[src/rtl/sse_stream.sv]
// sse_stream -- streaming sum-of-squared-error engine.
//
// Accepts signed operand pairs (A, B) over a valid/next handshake, with stop
// marking the last pair of a vector. Each vector produces sum((A-B)^2), the
// pair count and a sticky saturation flag, presented with a one-cycle ready
// pulse and held until the next result.
//
// Compile-time option: define SSE_MEAN_EN to report floor(sum / count)
// instead of the sum. A restoring divider (one quotient bit per cycle,
// ACC_W cycles) then runs in a DIV state between DRAIN and DONE.
//
// Ports:
//   clk      in  clock, rising edge
//   rst      in  asynchronous reset, active low
//   A, B     in  WIDTH-bit signed operands
//   valid    in  A, B and stop are valid this cycle
//   stop     in  current pair closes the vector (qualified by valid)
//   next     out block accepts a pair this cycle (transfer = valid && next)
//   ready    out one-cycle pulse: Y, count, overflow newly valid
//   Y        out ACC_W-bit result (sum, or mean with SSE_MEAN_EN)
//   count    out CNT_W-bit pair count of the reported vector
//   overflow out accumulator or counter saturated in the reported vector

module sse_stream #(
   parameter int WIDTH = 16,
   parameter int ACC_W = 48,
   parameter int CNT_W = 16
) (
   input  logic             clk,
   input  logic             rst,
   input  logic [WIDTH-1:0] A,
   input  logic [WIDTH-1:0] B,
   input  logic             valid,
   input  logic             stop,
   output logic             next,
   output logic             ready,
   output logic [ACC_W-1:0] Y,
   output logic [CNT_W-1:0] count,
   output logic             overflow
);

   typedef enum logic [1:0] {
      ST_ACCUM = 2'd0,
      ST_DRAIN = 2'd1,
      ST_DIV   = 2'd2,   // reachable only with SSE_MEAN_EN
      ST_DONE  = 2'd3
   } state_t;

   localparam logic [ACC_W-1:0] ACC_MAX = {ACC_W{1'b1}};
   localparam logic [CNT_W-1:0] CNT_MAX = {CNT_W{1'b1}};

   state_t               state_r, state_nxt_s;
   logic [1:0]           drain_cnt_r;
   logic                 xfer_s, load_s, finish_s;
   logic                 next_s, ready_s;

   logic                 v1_r, v2_r;
   logic [WIDTH:0]       diff_s, d1_r;
   logic [2*WIDTH:0]     ext_s, sq_s, sq2_r;
   logic [ACC_W:0]       sum_s;
   logic                 acc_sat_s, cnt_sat_s;

   logic [ACC_W-1:0]     acc_r;
   logic [CNT_W-1:0]     cnt_r;
   logic                 ovf_r;

   logic [ACC_W-1:0]     result_s;
   logic [CNT_W-1:0]     result_cnt_s;
   logic                 result_ovf_s;

   logic                 next_r, ready_r, ovf_out_r;
   logic [ACC_W-1:0]     y_r;
   logic [CNT_W-1:0]     count_r;

   assign xfer_s = valid && next_r;
   // The last pair needs two edges to reach acc; the third DRAIN edge reads it.
   assign load_s = (state_r == ST_DRAIN) && (drain_cnt_r == 2'd2);

   // S1 difference at WIDTH+1 bits, S2 square. |d| < 2^WIDTH, so the low
   // 2*WIDTH+1 bits of the sign-extended product are the exact square.
   assign diff_s    = {A[WIDTH-1], A} - {B[WIDTH-1], B};
   assign ext_s     = {{WIDTH{d1_r[WIDTH]}}, d1_r};
   assign sq_s      = ext_s * ext_s;
   assign sum_s     = {1'b0, acc_r} + {{(ACC_W-2*WIDTH){1'b0}}, sq2_r};
   assign acc_sat_s = v2_r && sum_s[ACC_W];
   assign cnt_sat_s = xfer_s && (cnt_r == CNT_MAX);

`ifdef SSE_MEAN_EN
   localparam int DIVC_W = $clog2(ACC_W);
   localparam logic [DIVC_W-1:0] DIV_LAST = DIVC_W'(ACC_W - 1);

   logic [ACC_W-1:0]  rem_r, quo_r, dvs_r;
   logic [DIVC_W-1:0] div_cnt_r;
   logic [CNT_W-1:0]  hold_cnt_r;
   logic              hold_ovf_r;
   logic [ACC_W:0]    rem_sh_s, sub_s;
   logic [ACC_W-1:0]  rem_nx_s, quo_nx_s;
   logic              ge_s;

   // Restoring step; rem < divisor keeps sub_s within ACC_W+1 bits, so its
   // top bit is the borrow.
   assign rem_sh_s = {rem_r, quo_r[ACC_W-1]};
   assign sub_s    = rem_sh_s - {1'b0, dvs_r};
   assign ge_s     = ~sub_s[ACC_W];
   assign rem_nx_s = ge_s ? sub_s[ACC_W-1:0] : rem_sh_s[ACC_W-1:0];
   assign quo_nx_s = {quo_r[ACC_W-2:0], ge_s};

   assign finish_s     = (state_r == ST_DIV) && (div_cnt_r == DIV_LAST);
   assign result_s     = quo_nx_s;
   assign result_cnt_s = hold_cnt_r;
   assign result_ovf_s = hold_ovf_r;

   // Divider registers: loaded with the final sum and count at DRAIN exit.
   always_ff @(posedge clk or negedge rst) begin
      if (!rst) begin
         rem_r      <= {ACC_W{1'b0}};
         quo_r      <= {ACC_W{1'b0}};
         dvs_r      <= {ACC_W{1'b0}};
         div_cnt_r  <= {DIVC_W{1'b0}};
         hold_cnt_r <= {CNT_W{1'b0}};
         hold_ovf_r <= 1'b0;
      end else if (load_s) begin
         rem_r      <= {ACC_W{1'b0}};
         quo_r      <= acc_r;
         dvs_r      <= {{(ACC_W-CNT_W){1'b0}}, cnt_r};
         div_cnt_r  <= {DIVC_W{1'b0}};
         hold_cnt_r <= cnt_r;
         hold_ovf_r <= ovf_r;
      end else if (state_r == ST_DIV) begin
         rem_r      <= rem_nx_s;
         quo_r      <= quo_nx_s;
         div_cnt_r  <= div_cnt_r + {{(DIVC_W-1){1'b0}}, 1'b1};
      end else begin
         div_cnt_r  <= {DIVC_W{1'b0}};
      end
   end
`else
   assign finish_s     = load_s;
   assign result_s     = acc_r;
   assign result_cnt_s = cnt_r;
   assign result_ovf_s = ovf_r;
`endif

   // FSM state register.
   always_ff @(posedge clk or negedge rst) begin
      if (!rst) state_r <= ST_ACCUM;
      else      state_r <= state_nxt_s;
   end

   // FSM next-state logic; DONE accepts pairs exactly like ACCUM.
   always_comb begin
      state_nxt_s = state_r;
      case (state_r)
         ST_ACCUM, ST_DONE: begin
            if (xfer_s && stop) state_nxt_s = ST_DRAIN;
            else                state_nxt_s = ST_ACCUM;
         end
         ST_DRAIN: begin
`ifdef SSE_MEAN_EN
            if (load_s) state_nxt_s = ST_DIV;
`else
            if (load_s) state_nxt_s = ST_DONE;
`endif
            else        state_nxt_s = ST_DRAIN;
         end
`ifdef SSE_MEAN_EN
         ST_DIV: begin
            if (finish_s) state_nxt_s = ST_DONE;
            else          state_nxt_s = ST_DIV;
         end
`endif
         default: state_nxt_s = ST_ACCUM;
      endcase
   end

   // FSM outputs, decoded from the next state so they can be registered.
   always_comb begin
      next_s  = 1'b0;
      ready_s = 1'b0;
      case (state_nxt_s)
         ST_ACCUM: next_s = 1'b1;
         ST_DONE: begin
            next_s  = 1'b1;
            ready_s = 1'b1;
         end
         default: begin
            next_s  = 1'b0;
            ready_s = 1'b0;
         end
      endcase
   end

   // DRAIN cycle counter.
   always_ff @(posedge clk or negedge rst) begin
      if (!rst)                      drain_cnt_r <= 2'd0;
      else if (state_r == ST_DRAIN)  drain_cnt_r <= drain_cnt_r + 2'd1;
      else                           drain_cnt_r <= 2'd0;
   end

   // Pipeline stages S1 (difference) and S2 (square).
   always_ff @(posedge clk or negedge rst) begin
      if (!rst) begin
         v1_r  <= 1'b0;
         d1_r  <= {(WIDTH+1){1'b0}};
         v2_r  <= 1'b0;
         sq2_r <= {(2*WIDTH+1){1'b0}};
      end else begin
         v1_r  <= xfer_s;
         if (xfer_s) d1_r <= diff_s;
         else        d1_r <= d1_r;
         v2_r  <= v1_r;
         sq2_r <= sq_s;
      end
   end

   // S3 accumulator, saturating pair counter and sticky overflow.
   always_ff @(posedge clk or negedge rst) begin
      if (!rst) begin
         acc_r <= {ACC_W{1'b0}};
         cnt_r <= {CNT_W{1'b0}};
         ovf_r <= 1'b0;
      end else if (load_s) begin
         acc_r <= {ACC_W{1'b0}};
         cnt_r <= {CNT_W{1'b0}};
         ovf_r <= 1'b0;
      end else begin
         if (acc_sat_s)  acc_r <= ACC_MAX;
         else if (v2_r)  acc_r <= sum_s[ACC_W-1:0];
         else            acc_r <= acc_r;
         if (xfer_s && !cnt_sat_s) cnt_r <= cnt_r + {{(CNT_W-1){1'b0}}, 1'b1};
         else                      cnt_r <= cnt_r;
         ovf_r <= ovf_r | acc_sat_s | cnt_sat_s;
      end
   end

   // Registered outputs; results load on the edge entering DONE and hold.
   always_ff @(posedge clk or negedge rst) begin
      if (!rst) begin
         next_r    <= 1'b0;
         ready_r   <= 1'b0;
         y_r       <= {ACC_W{1'b0}};
         count_r   <= {CNT_W{1'b0}};
         ovf_out_r <= 1'b0;
      end else begin
         next_r  <= next_s;
         ready_r <= ready_s;
         if (finish_s) begin
            y_r       <= result_s;
            count_r   <= result_cnt_s;
            ovf_out_r <= result_ovf_s;
         end else begin
            y_r       <= y_r;
            count_r   <= count_r;
            ovf_out_r <= ovf_out_r;
         end
      end
   end

   assign next     = next_r;
   assign ready    = ready_r;
   assign Y        = y_r;
   assign count    = count_r;
   assign overflow = ovf_out_r;

endmodule
[config.mk]
export PLATFORM = asap7
export DESIGN_NAME = sse_stream
export DESIGN_NICKNAME = d
export VERILOG_FILES = /design/src/rtl/sse_stream.sv
export SDC_FILE = /design/constraint.sdc
export NUM_CORES = 1
export LEC_CHECK = 0
export BUFFER_PORTS_ARGS = -buffer_cell BUFx4_ASAP7_75t_R
export CORE_ASPECT_RATIO = 2
export CORE_UTILIZATION = 60
export CORNER = TC
export CTS_CLUSTER_DIAMETER = 25
export CTS_CLUSTER_SIZE = 24
export DETAILED_ROUTE_END_ITERATION = 8
export HOLD_SLACK_MARGIN = 10.0
export PLACE_DENSITY = 0.77
export SETUP_SLACK_MARGIN = 15.0
export SKIP_LAST_GASP = 1
export SYNTH_ARGS = -nofsm -noshare
export SYNTH_HDL_FRONTEND = slang
export SYNTH_SLANG_ARGS = --single-unit
export TNS_END_PERCENT = 1
[constraint.sdc]
# times in ps, capacitances in fF
create_clock -name clk -period 1090 [get_ports clk]
set_input_delay 218 -clock clk [delete_from_list [all_inputs] [get_ports clk]]
set_output_delay 218 -clock clk [all_outputs]
set_load 2 [all_outputs]
==> results of run 1 <==
==> metal layers <==
layer,routed length (um),share of wire,track usage,up-vias
M7,0,0,0,-
M6,0,0,0,0
M4,362,0.068,0.0155,76
M1,-,-,-,6792
M3,3310,0.62,0.297,890
M5,129,0.024,0.0267,0
M2,1510,0.28,0.213,10600
==> cell usage after synthesis, types with 9 or more instances <==
| library cell | number |
|---|---|
| OA21x2 | 111 |
| OR3x1 | 76 |
| INVx1 | 429 |
| OAI21x1 | 29 |
| XOR2x2 | 95 |
| NAND2x1 | 146 |
| OR2x2 | 75 |
| NOR2x1 | 144 |
| AO221x1 | 9 |
| AND3x1 | 62 |
| AOI21x1 | 25 |
| BUFx2 | 97 |
| AO21x1 | 86 |
| XNOR2x2 | 185 |
| AND2x2 | 59 |
| DFFASRHQNx1 | 186 |
| OA211x2 | 31 |
| MAJx2 | 126 |
| FAx1 | 187 |
| OR4x1 | 13 |
==> kinds of logic (layout without fill, tap and decap cells) <==
family	after synthesis	count (layout)
flops	186	186
simple gates	591	591
compound gates	320	320
other cells	1	186
buf+inv	529	592
xor+xnor	280	280
fa+ha+maj	314	314
==> layout make-up <==
type / instances / area (um^2) / share of cell area
timing repair buffer: 131 / 13.3 / 0.0424
tie: 186 / 8.14 / 0.0260
sequential: 186 / 70.5 / 0.226
multi-input combinational: 1505 / 187 / 0.598
inverter: 429 / 18.8 / 0.0602
clock inverter: 13 / 2.73 / 0.00873
tap: 226 / 6.59 / 0.0211
clock buffer: 19 / 5.58 / 0.0179
==> cells in the final DEF (no fill, tap or decap), types with 5 or more instances in the layout <==
master and n:
OR3x1 76, AOI21x1 25, INVx1 428, OA211x2 31, MAJx2 126, AO32x1 5
OA22x2 7, TIEHIx1 186, AO21x1 86, OA21x2 111, BUFx6f 5, OAI21x1 29
AND3x1 62, XNOR2x2 185, AND2x2 59, NAND2x1 146, AO221x1 9, NOR2x1 144
FAx1 187, DFFASRHQNx1 186, BUFx3 24, BUFx16f 16, OR2x2 75, OR4x1 13
BUFx4 101, OR5x1 6, XOR2x2 95
==> stage by stage <==
step	hold WS, ps	cell area, um^2
5_1_grt	45.3	312
4_1_cts	41.6	312
3_3_place_gp	47.7	304
2_1_floorplan	46.6	292
3_5_place_dp	48.9	304
6_report	43.0	312
==> path summary, 6_finish.rpt <==
kind	depth (start not counted)	startpoint	slack (ps)	end
min in group asynchronous	1	rst	155	count[11]
worst min register to register	1	v1_r	43	v2_r
worst max register to register	22	d1_r[2]	91	sq2_r[31]
worst max-delay path	22	d1_r[2]	91	sq2_r[31]
max in group asynchronous	2	rst	760	sq2_r[22]
worst min-delay path	1	v1_r	43	v2_r
==> registers in the layout, indices dropped and copies added, names as in the netlist <==
register,count
Y,48
acc_r,48
sq2_r,32
d1_r,17
cnt_r,16
count,16
drain_cnt_r,2
next,1
overflow,1
ovf_r,1
ready,1
state_r,1
v1_r,1
v2_r,1
==> impl_metrics.py, run 1 <==
metrics = {
    "cells_and_area": {
        "layout.nets": 2679,
        "fillers": 2451,
        "stdcell_count": 2695,
        "area_growth_pct": 10.2,
        "diodes": 0,
        "drive_gt1_frac": 0.351,
        "final_util": 0.668,
    },
    "die": {
        "initial_core_util": 0.606,
        "io-pin-count": 103,
        "dieArea_um2": 569,
        "core_um2": 468,
        "die_w_um": 17.4,
        "rows": 113,
        "fp.dieH_um": 32.7,
    },
    "cts": {
        "clock_sinks": 186,
        "postCtsSetupRepairBufs": 0,
        "hold_buffers": 0,
        "post_cts_resized": 0,
        "clockBufferDepth": 2,
        "cts-buffers-inserted": 17,
        "root_buffer": "BUFx8",
        "htree_levels": 4,
        "tritoncts": "built",
        "cts.clk_slew.worst_paths_ps": 15,
        "clkLatencyLatePin_ps": 86,
    },
    "timing": {
        "layout_setup_ws_ps": 90.7,
        "period_needed_ps": 999,
        "worst_clock_skew_ps": 11.6,
        "worst_slew_pin_slew_ps": 225,
        "final.setup.tns_ps": 0,
        "slew-limit-headroom": 0.295,
        "fin_crit_sh": 0.917,
        "rsz0062_at_grt": "no",
        "drv_slew": 0,
        "hold_viol_final": 0,
        "setup_viol": 0,
        "fmax_mhz": 1000,
    },
    "synthesis": {
        "yosysWarnings": 1,
        "yosysUniqueCellTypes": 41,
        "synthAdderAreaFrac": 0.193,
        "synthTopCellsByArea": "DFFASRHQNx1 (25%), FAx1 (13%), XNOR2x2 (10%), INVx1 (6.6%), MAJx2 (5.8%)",
        "ys.flop_type": "DFFASRHQNx1",
        "synth_comb_area_leader": "adder cells",
        "synth_xor_area_frac": 0.158,
        "yosysTopAreaCellShare": 0.249,
        "synth-seq-area-share": 0.249,
        "synth_compound_area_frac": 0.122,
        "synth_seq_cells": 186,
        "syn_area_um2": 283,
        "synth-simple-area-share": 0.185,
        "async_flop_share": 1.00,
        "synthCells": 2221,
        "yosysTopAreaCell": "DFFASRHQNx1",
        "syn_area_per_cell_um2": 0.128,
    },
    "detailed_routing": {
        "wirelength_um": 5310,
        "vias_per_cell": 6.83,
        "avgRoutedWirePerCell_um": 1.97,
        "remaining_drc_errors": 0,
        "drt_iter0_drc": 473,
        "num_vias": 18400,
        "first_pass_iters": 4,
        "drtAntennaViolNets": 0,
    },
    "critical_path": {
        "worstSetupEndpointType": "register",
        "cp_num_buf_inv": 2,
        "cp_slowest_stage_delay_ps": 120,
        "required_ps": 1148,
        "cp_common_cell": "FAx1",
        "critical-path-slowest-cell": "DFFASRHQNx1",
        "worstPathCellList": "NOR2x1 -> XOR2x2 -> XNOR2x2 -> FAx1 -> NOR2x1 -> FAx1 -> INVx1 -> FAx1 -> INVx1 -> FAx1 -> XOR2x2 -> NAND2x1 -> OR3x1 -> AO32x1 -> OA211x2 -> OR4x1 -> AND3x1 -> AOI211x1 -> OR3x1 -> AND5x1 -> OR3x1 -> XOR2x2",
        "worstSetupPathType": "reg -> reg",
        "start_kind": "register",
        "cpLargestDelayFamily": "simple AND/OR/NAND/NOR gates",
        "critPathArrivalTime_ps": 1058,
        "cp_max_fo": 13,
    },
    "placement": {
        "portBuffers": 102,
        "hpwl_um": 4400,
        "dpl_worst_slack_ps": 120,
        "dp.cells": 2663,
        "place_congestion": 0.562,
    },
    "min_path": {
        "hp-class": "reg -> reg",
    },
    "grt": {
        "grt_pass1_wl_um": 8730,
        "gr-total-overflow": 0,
        "grt_max_degree": 110,
        "grt_pass1_vias": 18100,
        "gr-usage-all-layers": 0.116,
    },
    "run": {
        "cap_violations": 0,
    },
    "run_status": {
        "status": "finished clean",
    },
}
Power of run 1 is not shown: default switching activity piles up to over one toggle a cycle in this logic, so the estimate is an artifact.
==> inputs of run 2 (changes only) <==
Settings changed: CELL_PAD_IN_SITES_DETAIL_PLACEMENT from default to 0, CELL_PAD_IN_SITES_GLOBAL_PLACEMENT from default to 1, CORE_UTILIZATION 60 to 51, PLACE_DENSITY 0.77 to 0.81.
==> impl_metrics.py, run 2 (synthesis results as in run 1) <==
metrics = {
    "run_status": {
        "status": "finished clean",
    },
    "die": {
        "die_w_um": 18.7,
        "initial_core_util": 0.513,
        "io-pin-count": 103,
        "rows": 123,
        "core_um2": 552,
        "fp.dieH_um": 35.3,
        "dieArea_um2": 660,
    },
    "timing": {
        "fin_crit_sh": 0.902,
        "worst_clock_skew_ps": 13.9,
        "setup_viol": 0,
        "slew-limit-headroom": 0.311,
        "rsz0062_at_grt": "no",
        "worst_slew_pin_slew_ps": 221,
        "final.setup.tns_ps": 0,
        "drv_slew": 0,
        "fmax_mhz": 1020,
        "period_needed_ps": 983,
        "hold_viol_final": 0,
    },
    "detailed_routing": {
        "first_pass_iters": 4,
        "highest_layer": "M7",
        "drt_iter0_drc": 427,
        "vias_per_cell": 6.78,
        "routed-wl-m3_um": 3370,
        "wl_m2_um": 1660,
        "wirelength_um": 5550,
        "m4_length_um": 329,
        "num_vias": 18400,
        "avgRoutedWirePerCell_um": 2.04,
        "remaining_drc_errors": 0,
        "drtAntennaViolNets": 0,
    },
    "critical_path": {
        "start_kind": "register",
        "critPathArrivalTime_ps": 1048,
        "reg2reg_slack_ps": 107,
        "required_ps": 1155,
        "reg2reg_to": "sq2_r[31]",
        "rr_worst_depth": 22,
        "rr_startpoint": "d1_r[2]",
        "worstSetupPathType": "reg -> reg",
        "worstSetupEndpointType": "register",
        "cp_max_fo": 14,
    },
    "placement": {
        "place_congestion": 0.602,
        "portBuffers": 102,
        "hpwl_um": 4570,
    },
    "cts": {
        "root_buffer": "BUFx8",
        "tritoncts": "built",
        "htree_levels": 4,
        "hold_buffers": 0,
        "cts.clk_slew.worst_paths_ps": 15,
        "post_cts_resized": 0,
        "clkLatencyLatePin_ps": 87,
        "clockBufferDepth": 2,
        "cts-buffers-inserted": 17,
        "clock_sinks": 186,
        "postCtsSetupRepairBufs": 0,
    },
    "cells_and_area": {
        "drive_gt1_frac": 0.351,
        "diodes": 0,
        "fillers": 2963,
        "layout.nets": 2680,
        "final_common_cell": "INVx1",
        "area_growth_pct": 10.2,
        "final_cell_mix": "INVx1 (428), FAx1 (187), DFFASRHQNx1 (186), TIEHIx1 (186), XNOR2x2 (185)",
    },
    "grt": {
        "grt_pass1_wl_um": 8960,
        "gr-total-overflow": 0,
        "grt_max_degree": 106,
        "grt_pass1_vias": 18100,
        "gr-usage-all-layers": 0.105,
    },
    "min_path": {
        "hp-class": "reg -> reg",
        "min_from": "v1_r",
        "hold_end": "v2_r",
        "hold_depth": 1,
    },
    "run": {
        "cap_violations": 0,
    },
}
run 2: cell types whose count changed in the layout (fill, tap and decap cells not counted), moves of 2 or more:
cell,previous run,this run
CKINVDCx6p67,2,0
BUFx3,24,22
INVx4,3,1
BUFx6f,5,8
CKINVDCx5p33,3,1
INVx6,1,4
run 2: worst max-delay path, stage by stage, from the launching register on:
cell and delay, ps:
DFFASRHQNx1 119, NOR2x1 49, XOR2x2 48, XNOR2x2 39, FAx1 66, NOR2x1 28
FAx1 49, INVx1 19, FAx1 42, INVx1 20, FAx1 94, XOR2x2 58
NAND2x1 15, OR3x1 30, AO32x1 33, OA211x2 42, OR4x1 37, AND3x1 27
AOI211x1 19, OR3x1 36, AND5x1 46, OR3x1 19, XOR2x2 23
run 2: cell type report:
class,count,area [um^2],share of cell area
well taps,246,7.17,0.0230
inverters,429,18.8,0.0602
clock buffers,21,5.83,0.0187
tie cells,186,8.14,0.0260
repair buffers,132,13.5,0.0433
flip-flops and latches,186,70.5,0.226
multi-input cells,1505,187,0.598
clock inverters,11,1.63,0.00523
run 2: worst max-delay path by stage:
stage / from / slack, ps / depth (start not counted) / end
6_report: d1_r[2] / 107 / 22 / sq2_r[31]
5_1_grt: d1_r[2] / 72 / 22 / sq2_r[31]
4_1_cts: d1_r[2] / 109 / 22 / sq2_r[31]
3_5_place_dp: d1_r[3] / 115 / 20 / sq2_r[31]
3_3_place_gp: d1_r[3] / 121 / 21 / sq2_r[31]
2_1_floorplan: d1_r[5] / 171 / 25 / sq2_r[31]
run 2: layer usage:
layer / track usage / vias up
M1: - / 6793
M2: 0.194 / 10700
M3: 0.261 / 788
M4: 0.0170 / 84
M5: 0.0287 / 6
M6: 0 / 6
M7: 0 / -
run 2: through the flow:
stage	utilization	hold slack [ps]	area (um^2)	instances	worst slack (ps)
after floorplan	-	46.6	292	2406	171
after global placement	0.552	48.7	305	2684	121
after detailed placement	0.552	49.8	305	2684	115
after CTS	0.566	43.6	312	2716	109
after global routing	0.566	44.8	312	2716	72.1
final	0.566	41.5	312	2716	107
Power of run 2 is left out for the same reason.
==> inputs of run 3 (changes only) <==
Settings changed: PLACE_DENSITY 0.81 to default, PLACE_DENSITY_LB_ADDON from default to 0.1.
==> impl_metrics.py, run 3 (synthesis results as in run 1) <==
metrics = {
    "cells_and_area": {
        "final_cell_mix": "INVx1 (428), FAx1 (187), DFFASRHQNx1 (186), TIEHIx1 (186), XNOR2x2 (185)",
        "diodes": 0,
        "fillers": 3031,
        "drive_gt1_frac": 0.352,
        "final_common_cell": "INVx1",
        "area_growth_pct": 10.6,
        "layout.nets": 2684,
        "final_util": 0.568,
        "stdcell_count": 2720,
    },
    "detailed_routing": {
        "vias_per_cell": 6.71,
        "first_pass_iters": 4,
        "drtAntennaViolNets": 0,
        "num_vias": 18300,
        "wirelength_um": 5530,
        "drt_iter0_drc": 457,
        "remaining_drc_errors": 0,
        "avgRoutedWirePerCell_um": 2.03,
    },
    "critical_path": {
        "start_kind": "register",
        "worstPathCellList": "NOR2x1 -> XOR2x2 -> XNOR2x2 -> FAx1 -> NOR2x1 -> FAx1 -> INVx1 -> FAx1 -> INVx1 -> FAx1 -> XOR2x2 -> NAND2x1 -> OR3x1 -> AO32x1 -> OA211x2 -> OR4x1 -> AND3x1 -> AOI211x1 -> OR3x1 -> AND5x1 -> OR3x1 -> XOR2x2",
        "worstSetupEndpointType": "register",
        "cp_common_cell": "FAx1",
        "critical-path-slowest-cell": "DFFASRHQNx1",
        "cp_max_fo": 16,
        "cpLargestDelayFamily": "simple AND/OR/NAND/NOR gates",
        "worstSetupPathType": "reg -> reg",
        "cp_num_buf_inv": 2,
        "required_ps": 1153,
        "critPathArrivalTime_ps": 1048,
        "cp_slowest_stage_delay_ps": 127,
    },
    "cts": {
        "htree_levels": 4,
        "cts-buffers-inserted": 17,
        "tritoncts": "built",
        "post_cts_resized": 0,
        "clock_sinks": 186,
        "hold_buffers": 0,
        "postCtsSetupRepairBufs": 0,
        "clkLatencyLatePin_ps": 86,
        "clockBufferDepth": 2,
        "cts.clk_slew.worst_paths_ps": 16,
        "root_buffer": "BUFx8",
    },
    "timing": {
        "final.setup.tns_ps": 0,
        "drv_slew": 0,
        "layout_setup_ws_ps": 105,
        "slew-limit-headroom": 0.289,
        "setup_viol": 0,
        "worst_clock_skew_ps": 13.0,
        "fmax_mhz": 1020,
        "period_needed_ps": 985,
        "fin_crit_sh": 0.904,
        "hold_viol_final": 0,
        "rsz0062_at_grt": "no",
        "worst_slew_pin_slew_ps": 228,
    },
    "min_path": {
        "hp-class": "reg -> reg",
    },
    "grt": {
        "m2_usage": 0.199,
        "grt_pass1_vias": 17800,
        "busiest_layer": "M3",
        "use_m4": 0.0151,
        "grt_max_degree": 96,
        "gr-total-overflow": 0,
        "m3_usage": 0.263,
        "gr-usage-all-layers": 0.104,
        "grt_pass1_wl_um": 8920,
    },
    "die": {
        "io-pin-count": 103,
        "fp.dieH_um": 35.3,
        "rows": 123,
        "dieArea_um2": 660,
        "die_w_um": 18.7,
        "core_um2": 552,
        "initial_core_util": 0.513,
    },
    "placement": {
        "hpwl_um": 4560,
        "portBuffers": 102,
        "dpl_worst_slack_ps": 109,
        "dp.cells": 2688,
        "place_congestion": 0.563,
    },
    "run_status": {
        "status": "finished clean",
    },
    "run": {
        "cap_violations": 0,
    },
}
## run 3: cell count changes in the layout (fill, tap and decap cells not counted), sizes merged
| cell | previous run | this run |
|---|---|---|
| INV | 438 | 436 |
| BUF | 153 | 154 |
| CKINVDC | 2 | 7 |
## run 3: worst reg2reg max path: cells and delay by family (launching register included)
family	cells	stage delay [ps]
simple gates	9	293
fa+ha+maj	4	245
xor+xnor	4	168
flops	1	127
compound gates	3	96
buf+inv	2	37
## run 3: layer usage
metal	wire length, um	share of wire
M7	0	0
M5	89	0.016
M3	3410	0.62
M6	0	0
M2	1740	0.32
M4	281	0.051
## run 3: worst paths after layout
kind	from	end	slack, ps	cells after the start
setup / recovery	d1_r[2]	sq2_r[31]	105	22
hold / removal	v1_r	v2_r	48	1
setup reg to reg	d1_r[2]	sq2_r[31]	105	22
hold reg to reg	v1_r	v2_r	48	1
max in group asynchronous	rst	count[3]	743	2
min in group asynchronous	rst	count[13]	148	1
## run 3: area by class of cell
| type | instances | area, um^2 | share of cell area |
|---|---|---|---|
| Multi-Input combinational cell | 1505 | 187 | 0.595 |
| Sequential cell | 186 | 70.5 | 0.225 |
| Clock inverter | 14 | 3.19 | 0.0102 |
| Tap cell | 246 | 7.17 | 0.0229 |
| Clock buffer | 18 | 5.48 | 0.0175 |
| Inverter | 429 | 18.8 | 0.0600 |
| Tie cell | 186 | 8.14 | 0.0259 |
| Timing Repair Buffer | 136 | 13.6 | 0.0433 |
## run 3: stage by stage
| step | area (um^2) | hold WS [ps] |
|---|---|---|
| finish | 314 | 48.0 |
| global route | 314 | 48.9 |
| CTS | 314 | 48.2 |
| detailed placement | 305 | 48.8 |
| global placement | 305 | 47.3 |
| floorplan | 292 | 46.6 |
Power of run 3 is left out for the same reason.
